$ cat config.mk
export PLATFORM = ihp-sg13g2
export DESIGN_NAME = alarm_status_bank
export DESIGN_NICKNAME = d
export VERILOG_FILES = /design/src/rtl/alarm_status_bank.sv
export SDC_FILE = /design/constraint.sdc
export NUM_CORES = 1
export LEC_CHECK = 0
export ABC_AREA = 1
export BUFFER_PORTS_ARGS = -buffer_cell sg13g2_buf_2
export CORE_ASPECT_RATIO = 1.5
export CORE_MARGIN = 18
export CORE_UTILIZATION = 60
export CTS_BUF_LIST = sg13g2_buf_2 sg13g2_buf_4 sg13g2_buf_8
export CTS_CLUSTER_DIAMETER = 200
export CTS_CLUSTER_SIZE = 8
export DETAILED_ROUTE_END_ITERATION = 12
export HOLD_SLACK_MARGIN = 0.12
export MAX_ROUTING_LAYER = Metal4
export PLACE_DENSITY = 0.94
export SETUP_SLACK_MARGIN = 0.1
export SYNTH_ARGS = -nofsm -noshare
export SYNTH_HDL_FRONTEND = slang
export SYNTH_SLANG_ARGS = --single-unit
$ cat constraint.sdc
create_clock -name CLOCK -period 1.28 [get_ports CLOCK]
set_input_delay 0.064 -clock CLOCK [delete_from_list [all_inputs] [get_ports CLOCK]]
set_output_delay 0.064 -clock CLOCK [all_outputs]
set_load 0.005 [all_outputs]
$ cat src/rtl/alarm_status_bank.sv
// alarm_status_bank: per-channel sticky W1C alarm status with level/rising-edge
// capture, interrupt enable mask and saturating occurrence counters, read and
// written through a small register window. One registered interrupt output.
module alarm_status_bank #(
    parameter int                    P_CHANNELS    = 8,
    parameter int                    P_DATA_WIDTH  = 32,
    parameter int                    P_CNT_WIDTH   = 8,
    parameter logic [P_CHANNELS-1:0] P_STATUS_INIT = {P_CHANNELS{1'b0}}
) (
    input  logic                    CLOCK,
    input  logic                    RESET,
    input  logic                    REG_SELECT,
    input  logic                    REG_WRITE,
    input  logic [2:0]              REG_ADDR,
    input  logic [P_DATA_WIDTH-1:0] DATA_IN,
    input  logic [P_CHANNELS-1:0]   ALARM_IN,
    output logic [P_DATA_WIDTH-1:0] DATA_OUT_Q,
    output logic                    IRQ_Q
);

    // Counter-select width; a single channel still gets one select bit.
    localparam int LP_SEL_W = (P_CHANNELS > 1) ? $clog2(P_CHANNELS) : 1;
    localparam logic [LP_SEL_W:0] LP_CH_NUM = (LP_SEL_W + 1)'(P_CHANNELS);

    localparam logic [2:0] LP_ADDR_STATUS  = 3'd0;
    localparam logic [2:0] LP_ADDR_ENABLE  = 3'd1;
    localparam logic [2:0] LP_ADDR_MODE    = 3'd2;
    localparam logic [2:0] LP_ADDR_CNT_SEL = 3'd3;
    localparam logic [2:0] LP_ADDR_CNT     = 3'd4;

    // Saturating increment: holds at all-ones instead of wrapping to zero.
    function automatic logic [P_CNT_WIDTH-1:0] sat_inc(input logic [P_CNT_WIDTH-1:0] v);
        if (v == {P_CNT_WIDTH{1'b1}}) begin
            sat_inc = v;
        end else begin
            sat_inc = v + P_CNT_WIDTH'(1);
        end
    endfunction

    logic [P_CHANNELS-1:0]   status_q,     status_d;
    logic [P_CHANNELS-1:0]   enable_q,     enable_d;
    logic [P_CHANNELS-1:0]   mode_q,       mode_d;
    logic [LP_SEL_W-1:0]     cnt_sel_q,    cnt_sel_d;
    logic [P_CHANNELS-1:0]   alarm_prev_q, alarm_prev_d;
    logic [P_CNT_WIDTH-1:0]  cnt_q [P_CHANNELS];
    logic [P_CNT_WIDTH-1:0]  cnt_d [P_CHANNELS];
    logic [P_DATA_WIDTH-1:0] data_out_d;
    logic                    irq_d;

    logic                    wr_s;
    logic                    rd_s;
    logic [P_CHANNELS-1:0]   rise_s;
    logic [P_CHANNELS-1:0]   set_s;
    logic                    cnt_sel_ok_s;
    logic [LP_SEL_W-1:0]     cnt_idx_s;
    logic [P_DATA_WIDTH-1:0] rdata_s;
    logic                    unused_data_s;

    // Write-data bits above the implemented register widths are don't-care.
    assign unused_data_s = ^DATA_IN;

    // Bus strobe decode and capture conditions for each alarm channel.
    always_comb begin
        wr_s   = REG_SELECT & REG_WRITE;
        rd_s   = REG_SELECT & ~REG_WRITE;
        rise_s = ALARM_IN & ~alarm_prev_q;
        set_s  = (ALARM_IN & ~mode_q) | (rise_s & mode_q);
    end

    // Out-of-range counter selects fall back to counter 0 for reads and
    // block counter-clear writes.
    always_comb begin
        if ({1'b0, cnt_sel_q} < LP_CH_NUM) begin
            cnt_sel_ok_s = 1'b1;
            cnt_idx_s    = cnt_sel_q;
        end else begin
            cnt_sel_ok_s = 1'b0;
            cnt_idx_s    = {LP_SEL_W{1'b0}};
        end
    end

    // Status: a capture event always wins over a simultaneous W1C clear.
    always_comb begin
        status_d = status_q;
        for (int i = 0; i < P_CHANNELS; i++) begin
            if (set_s[i]) begin
                status_d[i] = 1'b1;
            end else if (wr_s && (REG_ADDR == LP_ADDR_STATUS) && DATA_IN[i]) begin
                status_d[i] = 1'b0;
            end else begin
                status_d[i] = status_q[i];
            end
        end
    end

    // Plain read/write configuration registers and the alarm history.
    always_comb begin
        enable_d     = enable_q;
        mode_d       = mode_q;
        cnt_sel_d    = cnt_sel_q;
        alarm_prev_d = ALARM_IN;
        if (wr_s) begin
            case (REG_ADDR)
                LP_ADDR_ENABLE:  enable_d  = DATA_IN[P_CHANNELS-1:0];
                LP_ADDR_MODE:    mode_d    = DATA_IN[P_CHANNELS-1:0];
                LP_ADDR_CNT_SEL: cnt_sel_d = DATA_IN[LP_SEL_W-1:0];
                default: begin
                    enable_d  = enable_q;
                    mode_d    = mode_q;
                    cnt_sel_d = cnt_sel_q;
                end
            endcase
        end else begin
            enable_d  = enable_q;
            mode_d    = mode_q;
            cnt_sel_d = cnt_sel_q;
        end
    end

    // Occurrence counters: clear first, then count, so clear+rise gives 1.
    always_comb begin
        for (int i = 0; i < P_CHANNELS; i++) begin
            if (wr_s && (REG_ADDR == LP_ADDR_CNT) && cnt_sel_ok_s && (int'(cnt_sel_q) == i)) begin
                cnt_d[i] = {P_CNT_WIDTH{1'b0}};
            end else begin
                cnt_d[i] = cnt_q[i];
            end
            if (rise_s[i]) begin
                cnt_d[i] = sat_inc(cnt_d[i]);
            end else begin
                cnt_d[i] = cnt_d[i];
            end
        end
    end

    // Read mux over pre-edge register values; unused bits read as zero.
    always_comb begin
        rdata_s = {P_DATA_WIDTH{1'b0}};
        case (REG_ADDR)
            LP_ADDR_STATUS:  rdata_s[P_CHANNELS-1:0]  = status_q;
            LP_ADDR_ENABLE:  rdata_s[P_CHANNELS-1:0]  = enable_q;
            LP_ADDR_MODE:    rdata_s[P_CHANNELS-1:0]  = mode_q;
            LP_ADDR_CNT_SEL: rdata_s[LP_SEL_W-1:0]    = cnt_sel_q;
            LP_ADDR_CNT:     rdata_s[P_CNT_WIDTH-1:0] = cnt_q[cnt_idx_s];
            default:         rdata_s                  = {P_DATA_WIDTH{1'b0}};
        endcase
    end

    // Read data is captured only on a read strobe; interrupt looks at the
    // next-state status and enable so it rises on the same edge as the bit.
    always_comb begin
        if (rd_s) begin
            data_out_d = rdata_s;
        end else begin
            data_out_d = DATA_OUT_Q;
        end
        irq_d = |(status_d & enable_d);
    end

    // State registers with synchronous reset that overrides all other activity.
    always_ff @(posedge CLOCK) begin
        if (RESET) begin
            status_q     <= P_STATUS_INIT;
            enable_q     <= {P_CHANNELS{1'b0}};
            mode_q       <= {P_CHANNELS{1'b0}};
            cnt_sel_q    <= {LP_SEL_W{1'b0}};
            alarm_prev_q <= {P_CHANNELS{1'b0}};
            for (int i = 0; i < P_CHANNELS; i++) begin
                cnt_q[i] <= {P_CNT_WIDTH{1'b0}};
            end
            DATA_OUT_Q   <= {P_DATA_WIDTH{1'b0}};
            IRQ_Q        <= 1'b0;
        end else begin
            status_q     <= status_d;
            enable_q     <= enable_d;
            mode_q       <= mode_d;
            cnt_sel_q    <= cnt_sel_d;
            alarm_prev_q <= alarm_prev_d;
            for (int i = 0; i < P_CHANNELS; i++) begin
                cnt_q[i] <= cnt_d[i];
            end
            DATA_OUT_Q   <= data_out_d;
            IRQ_Q        <= irq_d;
        end
    end

endmodule

==> flow_summary_export.csv, run 1 <==
group,metric,value,unit
power_and_ir_drop,p_leak,0.398,uW
route,drc,0,
layout,fin_nets,1128,
clock_tree,htree_levels,4,
sta,min_period,1.42,ns
grt,first_global_vias,6257,
sta,fanout_violations,1,
clock_tree,root_buffer,"buf_8",
route,metal4_length,8.87,mm
worst_setup_path,regToRegStartpoint,"cnt_idx_s[0]",
worst_setup_path,cp_max_fo,8,
logic_synthesis,avgSynthCellArea,14.1,sq um
worst_setup_path,cp-startpoint,"cnt_idx_s[0]",
clock_tree,clock_sink_count,111,
power_and_ir_drop,power_density,505,mW/mm^2
route,wl,36.3,mm
clock_tree,tritoncts,"built",
logic_synthesis,synth_seq_cells,111,
sta,post-route-period-util,1.11,
run_status,status,"finished, violations left",
route,wl_metal3,12.5,mm
layout,areaGrowthSynthToFinish,25.6,%
power_and_ir_drop,vdd_drop_max,7.54,mV
die,tap_cells,0,
flow_run,maxCapViolations,0,
run_status,violations,"max-fanout violations, negative setup slack",
logic_synthesis,synth_seq_area_share,0.476,
route,routed-via-count,7965,
worst_hold_path,hold_class,"in2reg",
worst_setup_path,end_kind,"flop",
logic_synthesis,synthTopCellsByArea,"dfrbpq_1, a21oi_1, o21ai_1",
worst_hold_path,min_from,"ALARM_IN[6]",
layout,drive_gt1_frac,0.181,
sta,hold_viol,0,
sta,worst_hold_slack,0.161,ns
logic_synthesis,yosysWarningCount,1,
layout,antennaDiodeCount,0,
route,drt-pass1-iter-count,5,
logic_synthesis,syn_inst,810,
clock_tree,clock_latency,0.24,ns
route,dr.first_iter.drc_count,1332,
grt,track_usage,0.173,
die,core_area,0.0187,sq mm
place,portBuffers,31,
place,dp_hpwl,19.2,mm
layout,mostFrequentLayoutCell,"a21oi_1",
place,place_congestion,0.658,
worst_setup_path,critPathKind,"reg2reg",
die,die-area,0.0305,sq mm
route,metal2Wirelength,15.0,mm
sta,max_slew.worst_pin.slew,0.304,ns
route,routed.top_layer,"Metal4",
power_and_ir_drop,total_power,7230,uW
grt,gr-total-overflow,0,
die,core.rowCount,44,
grt,grt_max_degree,17,
worst_setup_path,crit_required,1.40,ns
die,ios,80,
die,die_x,149,microns
grt,antenna_found_initial,0,
sta,slew_viol_final,0,
sta,rsz0062_at_grt,"true",
sta,relSlewSlack,0.879,
logic_synthesis,synth_top_area_cell,"dfrbpq_1",
sta,setup_ws,-0.143,ns
logic_synthesis,syn_area,0.0114,sq mm
logic_synthesis,synth_top_area_frac,0.476,
die,fp.dieH,205,microns
grt,grt_pass1_wl,42.7,mm
sta,fin_skew,0.0118,ns
sta,timing.fmax,0.703,GHz
clock_tree,cts-buffers-inserted,17,
clock_tree,clk_pin_slew_worst_paths,0.04,ns
worst_setup_path,start_kind,"flop",
route,wl_per_cell,33.6,microns
sta,setup_viol,22,
logic_synthesis,synthDistinctLibCells,33,
route,vias_per_cell,7.38,
clock_tree,clk_path_buf_depth,2,
worst_setup_path,cp.arrival,1.55,ns
route,drtAntennaViolNets,0,
layout,final_cell_mix,"a21oi_1, tiehi, dfrbpq_1",
die,start_util,0.611,
[logic make-up after synthesis]
| group | after synthesis | synth area share |
|---|---|---|
| other | 2 | 0.00127 |
| and+or+nand+nor | 301 | 0.229 |
| DFF | 111 | 0.476 |
| AOI/OAI and AO/OA | 239 | 0.198 |
| xor gates and xnor gates | 6 | 0.00763 |
| buffers and inverters | 151 | 0.0880 |
[state kept, by name, summed over array words and instances (netlist names), named ones only]
| register | count |
|---|---|
| enable_q | 8 |
| alarm_prev_q | 8 |
| mode_q | 8 |
| cnt_idx_s | 3 |
| status_q | 8 |
| IRQ_Q | 1 |
| cnt_q | 64 |
| DATA_OUT_Q | 8 |
[worst max-delay path: stages, from the launching register on]
cell	delay [ns]
dfrbpq_2	0.24
inv_4	0.04
nor2_2	0.05
nand2_2	0.09
buf_1	0.11
nand2_1	0.14
nor2_1	0.21
nand3_1	0.24
nor2_2	0.13
nor2_2	0.05
[area by class of cell]
class / count / area (sq um)
Sequential cell: 111 / 5450
Tie cell: 135 / 980
Fill cell: 578 / 4340
Clock inverter: 1 / 5.44
Multi-Input combinational cell: 546 / 5310
Clock buffer: 17 / 401
Timing Repair Buffer: 175 / 1640
Inverter: 95 / 559
[routing by layer]
| metal | vias up | GRT usage |
|---|---|---|
| Metal5 | - | - |
| Metal4 | 0 | 0.0279 |
| Metal3 | 1220 | 0.146 |
| Metal2 | 3556 | 0.351 |
| Metal1 | 3189 | - |
[cells in the mapped netlist]
master	instances
nor2_1	76
and4_1	1
inv_1	92
nor3_1	26
buf_4	1
nand4_1	11
nor4_1	5
buf_8	4
nor2b_2	1
a21oi_1	134
inv_2	3
tielo	1
a22oi_1	5
nor2_2	1
buf_1	49
nand3b_1	3
xor2_1	2
nor3_2	11
nand2_2	11
a21o_1	16
o21ai_1	79
nand2b_1	11
a221oi_1	5
tiehi	1
nor2b_1	15
and3_1	1
nand3_1	47
buf_2	2
xnor2_1	4
nand2_1	78
dfrbpq_1	111
and2_1	2
nand2b_2	1
[timing repair]
action | in CTS | in global routing
hold endpoints to repair | 22 | 0
setup buffers | 14 | 39
setup endpoints to repair | 45 | 68
gates resized for setup | 15 | 93
hold buffers | 18 | 0
pin swaps | 12 | 45
[metrics by stage]
step	TNS (ns)	setup slack, ns	instances	utilization	instance area, sq um
5_1_grt	-2.48	-0.165	1080	0.768	14300
3_3_place_gp	0	0.0228	991	0.685	12800
2_1_floorplan	0	0.157	943	-	12400
4_1_cts	0	0.0906	1041	0.731	13700
3_5_place_dp	-0.195	-0.113	991	0.685	12800
6_report	-0.777	-0.143	1080	0.768	14300
[power by group]
part	switching, uW	internal [uW]	total, uW
combinational	347	159	506
clock	900	974	1870
sequential	59.8	4790	4850
total	1310	5930	7230
[path summary, 6_finish.rpt]
| kind | endpoint | slack [ns] | cells after the start |
|---|---|---|---|
| setup / recovery | cnt_q[5][6] | -0.14 | 9 |
| hold / removal | cnt_q[6][0] | 0.16 | 5 |
| setup reg to reg | cnt_q[5][6] | -0.14 | 9 |
| hold reg to reg | cnt_q[3][7] | 0.33 | 2 |
Note: power is estimated with default switching activity, not from simulation.
==> run 2, diff against run 1 <==
--- a/config.mk
+++ b/config.mk
@@ -9,15 +9,16 @@
 export BUFFER_PORTS_ARGS = -buffer_cell sg13g2_buf_2
 export CORE_ASPECT_RATIO = 1.5
 export CORE_MARGIN = 18
-export CORE_UTILIZATION = 60
+export CORE_UTILIZATION = 30
 export CTS_BUF_LIST = sg13g2_buf_2 sg13g2_buf_4 sg13g2_buf_8
 export CTS_CLUSTER_DIAMETER = 200
 export CTS_CLUSTER_SIZE = 8
 export DETAILED_ROUTE_END_ITERATION = 12
 export HOLD_SLACK_MARGIN = 0.12
 export MAX_ROUTING_LAYER = Metal4
-export PLACE_DENSITY = 0.94
+export PLACE_DENSITY = 0.57
 export SETUP_SLACK_MARGIN = 0.1
+export SLEW_MARGIN = 20
 export SYNTH_ARGS = -nofsm -noshare
 export SYNTH_HDL_FRONTEND = slang
 export SYNTH_SLANG_ARGS = --single-unit
==> run 2 against run 1 <==
- the flow finishes with violations (max-fanout violations)
- critical endpoint is now cnt_q[1][4]
- via count fell by 23%
- sequential cell count did not move
- register-to-register slack improved by 0.21 ns
- die area rose by 76%
- design area rose by 2.3%
- critical path type unchanged
- total power fell by 1.3%
==> flow_summary_export.csv, run 2 (synthesized netlist as in run 1, its figures left out) <==
group,metric,value,unit
power_and_ir_drop,total_power,7140,uW
clock_tree,clk_pin_slew_worst_paths,0.04,ns
sta,fin_skew,0.00729,ns
route,wl,25.1,mm
sta,setup_viol,0,
worst_setup_path,r2r-end,"cnt_q[1][4]",
layout,final_cell_mix,"a21oi_1, buf_1, tiehi",
die,die-area,0.0537,sq mm
grt,grt_max_degree,17,
sta,timing.fmax,0.826,GHz
clock_tree,htree_levels,4,
sta,slew_viol_final,0,
power_and_ir_drop,vdd_drop_max,7.67,mV
worst_setup_path,rr_worst_depth,9,
layout,areaGrowthSynthToFinish,28.5,%
place,place_ws,-0.00775,ns
die,core.rowCount,62,
sta,fanout_violations,1,
sta,post-route-period-util,0.945,
worst_hold_path,min_delay_path_depth,5,
worst_hold_path,hold_class,"in2reg",
layout,mostFrequentLayoutCell,"a21oi_1",
worst_hold_path,min_from,"ALARM_IN[7]",
die,tap_cells,0,
die,die_x,195,microns
worst_setup_path,regToRegStartpoint,"cnt_idx_s[1]",
place,place_congestion,0.615,
sta,min_period,1.21,ns
clock_tree,clk_path_buf_depth,2,
worst_setup_path,end_kind,"flop",
sta,max_slew.worst_pin.slew,0.217,ns
place,dp_hpwl,19.3,mm
die,ios,80,
grt,track_usage,0.0850,
worst_hold_path,min_to,"cnt_q[7][0]",
worst_setup_path,start_kind,"flop",
route,drc,0,
power_and_ir_drop,p_leak,1.46,uW
grt,grt_pass1_wl,38.5,mm
route,wl_per_cell,22.5,microns
clock_tree,clock_sink_count,111,
route,dr.first_iter.drc_count,376,
power_and_ir_drop,power_density,487,mW/mm^2
worst_setup_path,cp.arrival,1.31,ns
route,routed-via-count,6151,
clock_tree,cts-buffers-inserted,17,
place,portBuffers,31,
grt,gr-total-overflow,0,
worst_setup_path,rrSetupSlack,0.07,ns
route,vias_per_cell,5.51,
layout,drive_gt1_frac,0.174,
run_status,violations,"max-fanout violations",
worst_setup_path,crit_required,1.38,ns
worst_setup_path,cp_max_fo,4,
sta,hold_viol,0,
sta,fin_setup_tns,0,ns
grt,first_global_vias,6004,
clock_tree,clock_latency,0.24,ns
route,drt-pass1-iter-count,5,
clock_tree,root_buffer,"buf_8",
layout,largest_reg_flops,64,
sta,rsz0062_at_grt,"true",
sta,relSlewSlack,0.913,
sta,setup_ws,0.0700,ns
layout,largest-register,"cnt_q",
route,drtAntennaViolNets,0,
worst_setup_path,critPathKind,"reg2reg",
die,start_util,0.307,
run_status,status,"finished, violations left",
grt,antenna_found_initial,0,
die,fp.dieH,275,microns
clock_tree,tritoncts,"built",
layout,antennaDiodeCount,0,
layout,fin_nets,1165,
flow_run,maxCapViolations,0,
die,core_area,0.0372,sq mm
[run 2: metrics by stage]
stage	cell area, sq um	hold WS [ns]	std cells	utilization
2_1_floorplan	12400	0.166	943	-
3_3_place_gp	13000	0.250	1021	0.350
3_5_place_dp	13000	0.248	1021	0.350
4_1_cts	14000	0.133	1085	0.376
5_1_grt	14700	0.152	1117	0.394
6_report	14700	0.152	1117	0.394
[run 2: how the worst max path moves through the flow]
stage | start | cells after the start | end | slack [ns]
2_1_floorplan | cnt_idx_s[1] | 9 | cnt_q[2][6] | 0.16
3_3_place_gp | REG_WRITE | 11 | cnt_q[6][5] | 0.009
3_5_place_dp | REG_ADDR[0] | 12 | cnt_q[4][2] | -0.008
4_1_cts | cnt_idx_s[1] | 10 | cnt_q[2][6] | 0.08
5_1_grt | cnt_idx_s[0] | 11 | cnt_q[5][6] | -0.03
6_report | cnt_idx_s[1] | 9 | cnt_q[1][4] | 0.07
[run 2: layer usage]
layer   track usage  vias up  wire length (microns)
Metal5            -        -                      0
Metal4      0.00556        0                   1370
Metal3       0.0823      157                   9260
Metal2        0.168     2721                  14500
Metal1            -     3273                      -
[run 2: power breakdown]
part           internal, uW  switching [uW]  total [uW]
clock                   973             880        1850
combinational           177             268         445
sequential             4790            47.2        4840
total                  5940            1190        7140
[run 2: cell type report]
cell class                      instances  area (sq um)
Fill cell                            2415         22600
Sequential cell                       111          5450
Multi-Input combinational cell        546          5250
Timing Repair Buffer                  212          2040
Tie cell                              135           980
Inverter                               95           552
Clock buffer                           17           401
Clock inverter                          1          5.44
[run 2: what timing repair did]
item	in CTS	in global routing
setup endpoints to repair	43	64
gates resized for setup	14	93
setup buffers	26	32
hold endpoints to repair	29	0
hold buffers	20	0
pin swaps	18	42
[run 2: worst max-delay path: stages, from the launching register on]
cell      delay, ns
dfrbpq_2       0.21
buf_8          0.08
nor2_2         0.03
nand2_2        0.07
nand4_1        0.18
nor2_2         0.11
nand2_2        0.07
nor2b_2        0.10
nand2b_2       0.11
a21oi_1        0.10
==> run 3, diff against run 2 <==
--- a/config.mk
+++ b/config.mk
@@ -10,7 +10,7 @@
 export CORE_ASPECT_RATIO = 1.5
 export CORE_MARGIN = 18
 export CORE_UTILIZATION = 30
-export CTS_BUF_LIST = sg13g2_buf_2 sg13g2_buf_4 sg13g2_buf_8
+export CTS_BUF_LIST = sg13g2_buf_16
 export CTS_CLUSTER_DIAMETER = 200
 export CTS_CLUSTER_SIZE = 8
 export DETAILED_ROUTE_END_ITERATION = 12
==> run 3 against run 2 <==
- the run still ends with max-fanout violations unresolved
- clock-buffer cell count unchanged
- sequential cell count unchanged
- design area increased by 2.7%
- combinational power decreased by 0.9%
- critical endpoint is now cnt_q[6][4]
==> flow_summary_export.csv, run 3 (synthesized netlist as in run 1, its figures left out) <==
group,metric,value,unit
run_status,status,"finished, violations left",
run_status,violations,"max-fanout violations",
layout,areaGrowthSynthToFinish,32.0,%
route,drtAntennaViolNets,0,
layout,antennaDiodeCount,0,
flow_run,maxCapViolations,0,
worst_setup_path,cp_max_fo,5,
sta,rsz0062_at_grt,"true",
route,dr.first_iter.drc_count,421,
place,place_congestion,0.615,
route,drc,0,
sta,fanout_violations,1,
grt,grt_max_degree,17,
clock_tree,clk_path_buf_depth,2,
worst_setup_path,end_kind,"flop",
route,vias_per_cell,5.49,
grt,antenna_found_initial,0,
sta,slew_viol_final,0,
clock_tree,clock_sink_count,111,
grt,track_usage,0.0854,
layout,drive_gt1_frac,0.179,
route,wl,25.4,mm
sta,setup_viol,0,
sta,timing.fmax,0.831,GHz
die,die-area,0.0537,sq mm
layout,finish.utilization,0.405,
route,drt-pass1-iter-count,4,
power_and_ir_drop,p_leak,1.44,uW
worst_setup_path,rr_worst_depth,11,
clock_tree,root_buffer,"buf_16",
place,portBuffers,31,
layout,mostFrequentLayoutCell,"a21oi_1",
grt,gr-total-overflow,0,
clock_tree,clk_pin_slew_worst_paths,0.03,ns
worst_setup_path,start_kind,"flop",
clock_tree,tritoncts,"built",
die,die_x,195,microns
clock_tree,clock_latency,0.22,ns
grt,grt_pass1_wl,38.5,mm
sta,hold_viol,0,
worst_hold_path,min_delay_path_depth,4,
die,core.rowCount,62,
worst_hold_path,hold_class,"in2reg",
place,dp_hpwl,19.3,mm
worst_setup_path,critPathKind,"reg2reg",
sta,min_period,1.20,ns
die,tap_cells,0,
layout,fin_nets,1167,
die,core_area,0.0372,sq mm
layout,largest_reg_flops,64,
power_and_ir_drop,vdd_drop_max,11.3,mV
sta,max_slew.worst_pin.slew,0.218,ns
die,fp.dieH,275,microns
power_and_ir_drop,power_density,547,mW/mm^2
sta,fin_skew,0.0121,ns
route,wl_per_cell,22.7,microns
layout,post-route-cell-area,0.0151,sq mm
die,ios,80,
layout,largest-register,"cnt_q",
clock_tree,htree_levels,4,
place,placed_area,0.0130,sq mm
grt,first_global_vias,6005,
sta,relSlewSlack,0.913,
worst_setup_path,crit_required,1.37,ns
route,routed-via-count,6143,
sta,post-route-period-util,0.941,
die,start_util,0.307,
clock_tree,cts-buffers-inserted,17,
layout,final_cell_mix,"a21oi_1, buf_1, tiehi",
worst_setup_path,cp.arrival,1.29,ns
run 3: changes by cell type in the layout (fill, tap and decap cells not counted), moves of 3 or more:
cell / change
a21oi_2: +3
buf_2: +4
nor2_2: -3
nand2_2: +3
buf_16: +17
a21oi_1: -3
buf_8: -19
nor2_1: +3
nand2_1: -3
run 3: routing by layer:
layer	share of wire	up-vias	wire (microns)	GRT usage
Metal1	-	3279	-	-
Metal2	0.59	2724	15000	0.172
Metal3	0.37	140	9310	0.0835
Metal4	0.041	0	1040	0.00172
Metal5	0	-	0	-
run 3: where the power goes:
group / switching, uW / total, uW / internal [uW]
sequential: 46.9 / 4850 / 4810
clock: 1030 / 2950 / 1920
combinational: 267 / 441 / 174
total: 1350 / 8250 / 6900
run 3: what timing repair did:
item,in CTS,in global routing
hold buffers,21,0
setup buffers,23,36
gates resized for setup,14,97
setup endpoints to repair,45,61
hold endpoints to repair,27,0
pin swaps,14,41
run 3: area by class of cell:
class	count	area [sq um]
timing repair buffer	214	2030
clock inverter	1	5.44
tie	135	980
fill	2393	22200
clock buffer	17	771
sequential	111	5450
inverter	95	555
multi-input combinational	546	5280
run 3: final timing paths:
check	startpoint	end	slack, ns
worst max-delay path	cnt_idx_s[1]	cnt_q[6][4]	0.08
worst min-delay path	ALARM_IN[7]	status_q[7]	0.16
worst max register to register	cnt_idx_s[1]	cnt_q[6][4]	0.08
worst min register to register	mode_q[6]	mode_q[6]	0.30
run 3: per-stage QoR:
stage	setup WS (ns)	hold slack, ns	total power [uW]	instances	TNS [ns]
after floorplan	0.157	0.166	5120	943	0
final	0.0761	0.165	8250	1119	0
after CTS	0.0929	0.126	8290	1083	0
after global routing	-0.0506	0.153	8490	1119	-0.194
after global placement	0.00911	0.250	5260	1021	0
after detailed placement	-0.00775	0.248	5260	1021	-0.0174
run 3: worst max-delay path: stages (launching register included):
cell and delay [ns]:
dfrbpq_2 0.20, inv_2 0.04, nor2_2 0.03, nand4_1 0.05
buf_2 0.10, nand4_1 0.16, buf_2 0.13, nor2_2 0.05
nand3_1 0.10, buf_1 0.09, o21ai_1 0.04, a21oi_1 0.07
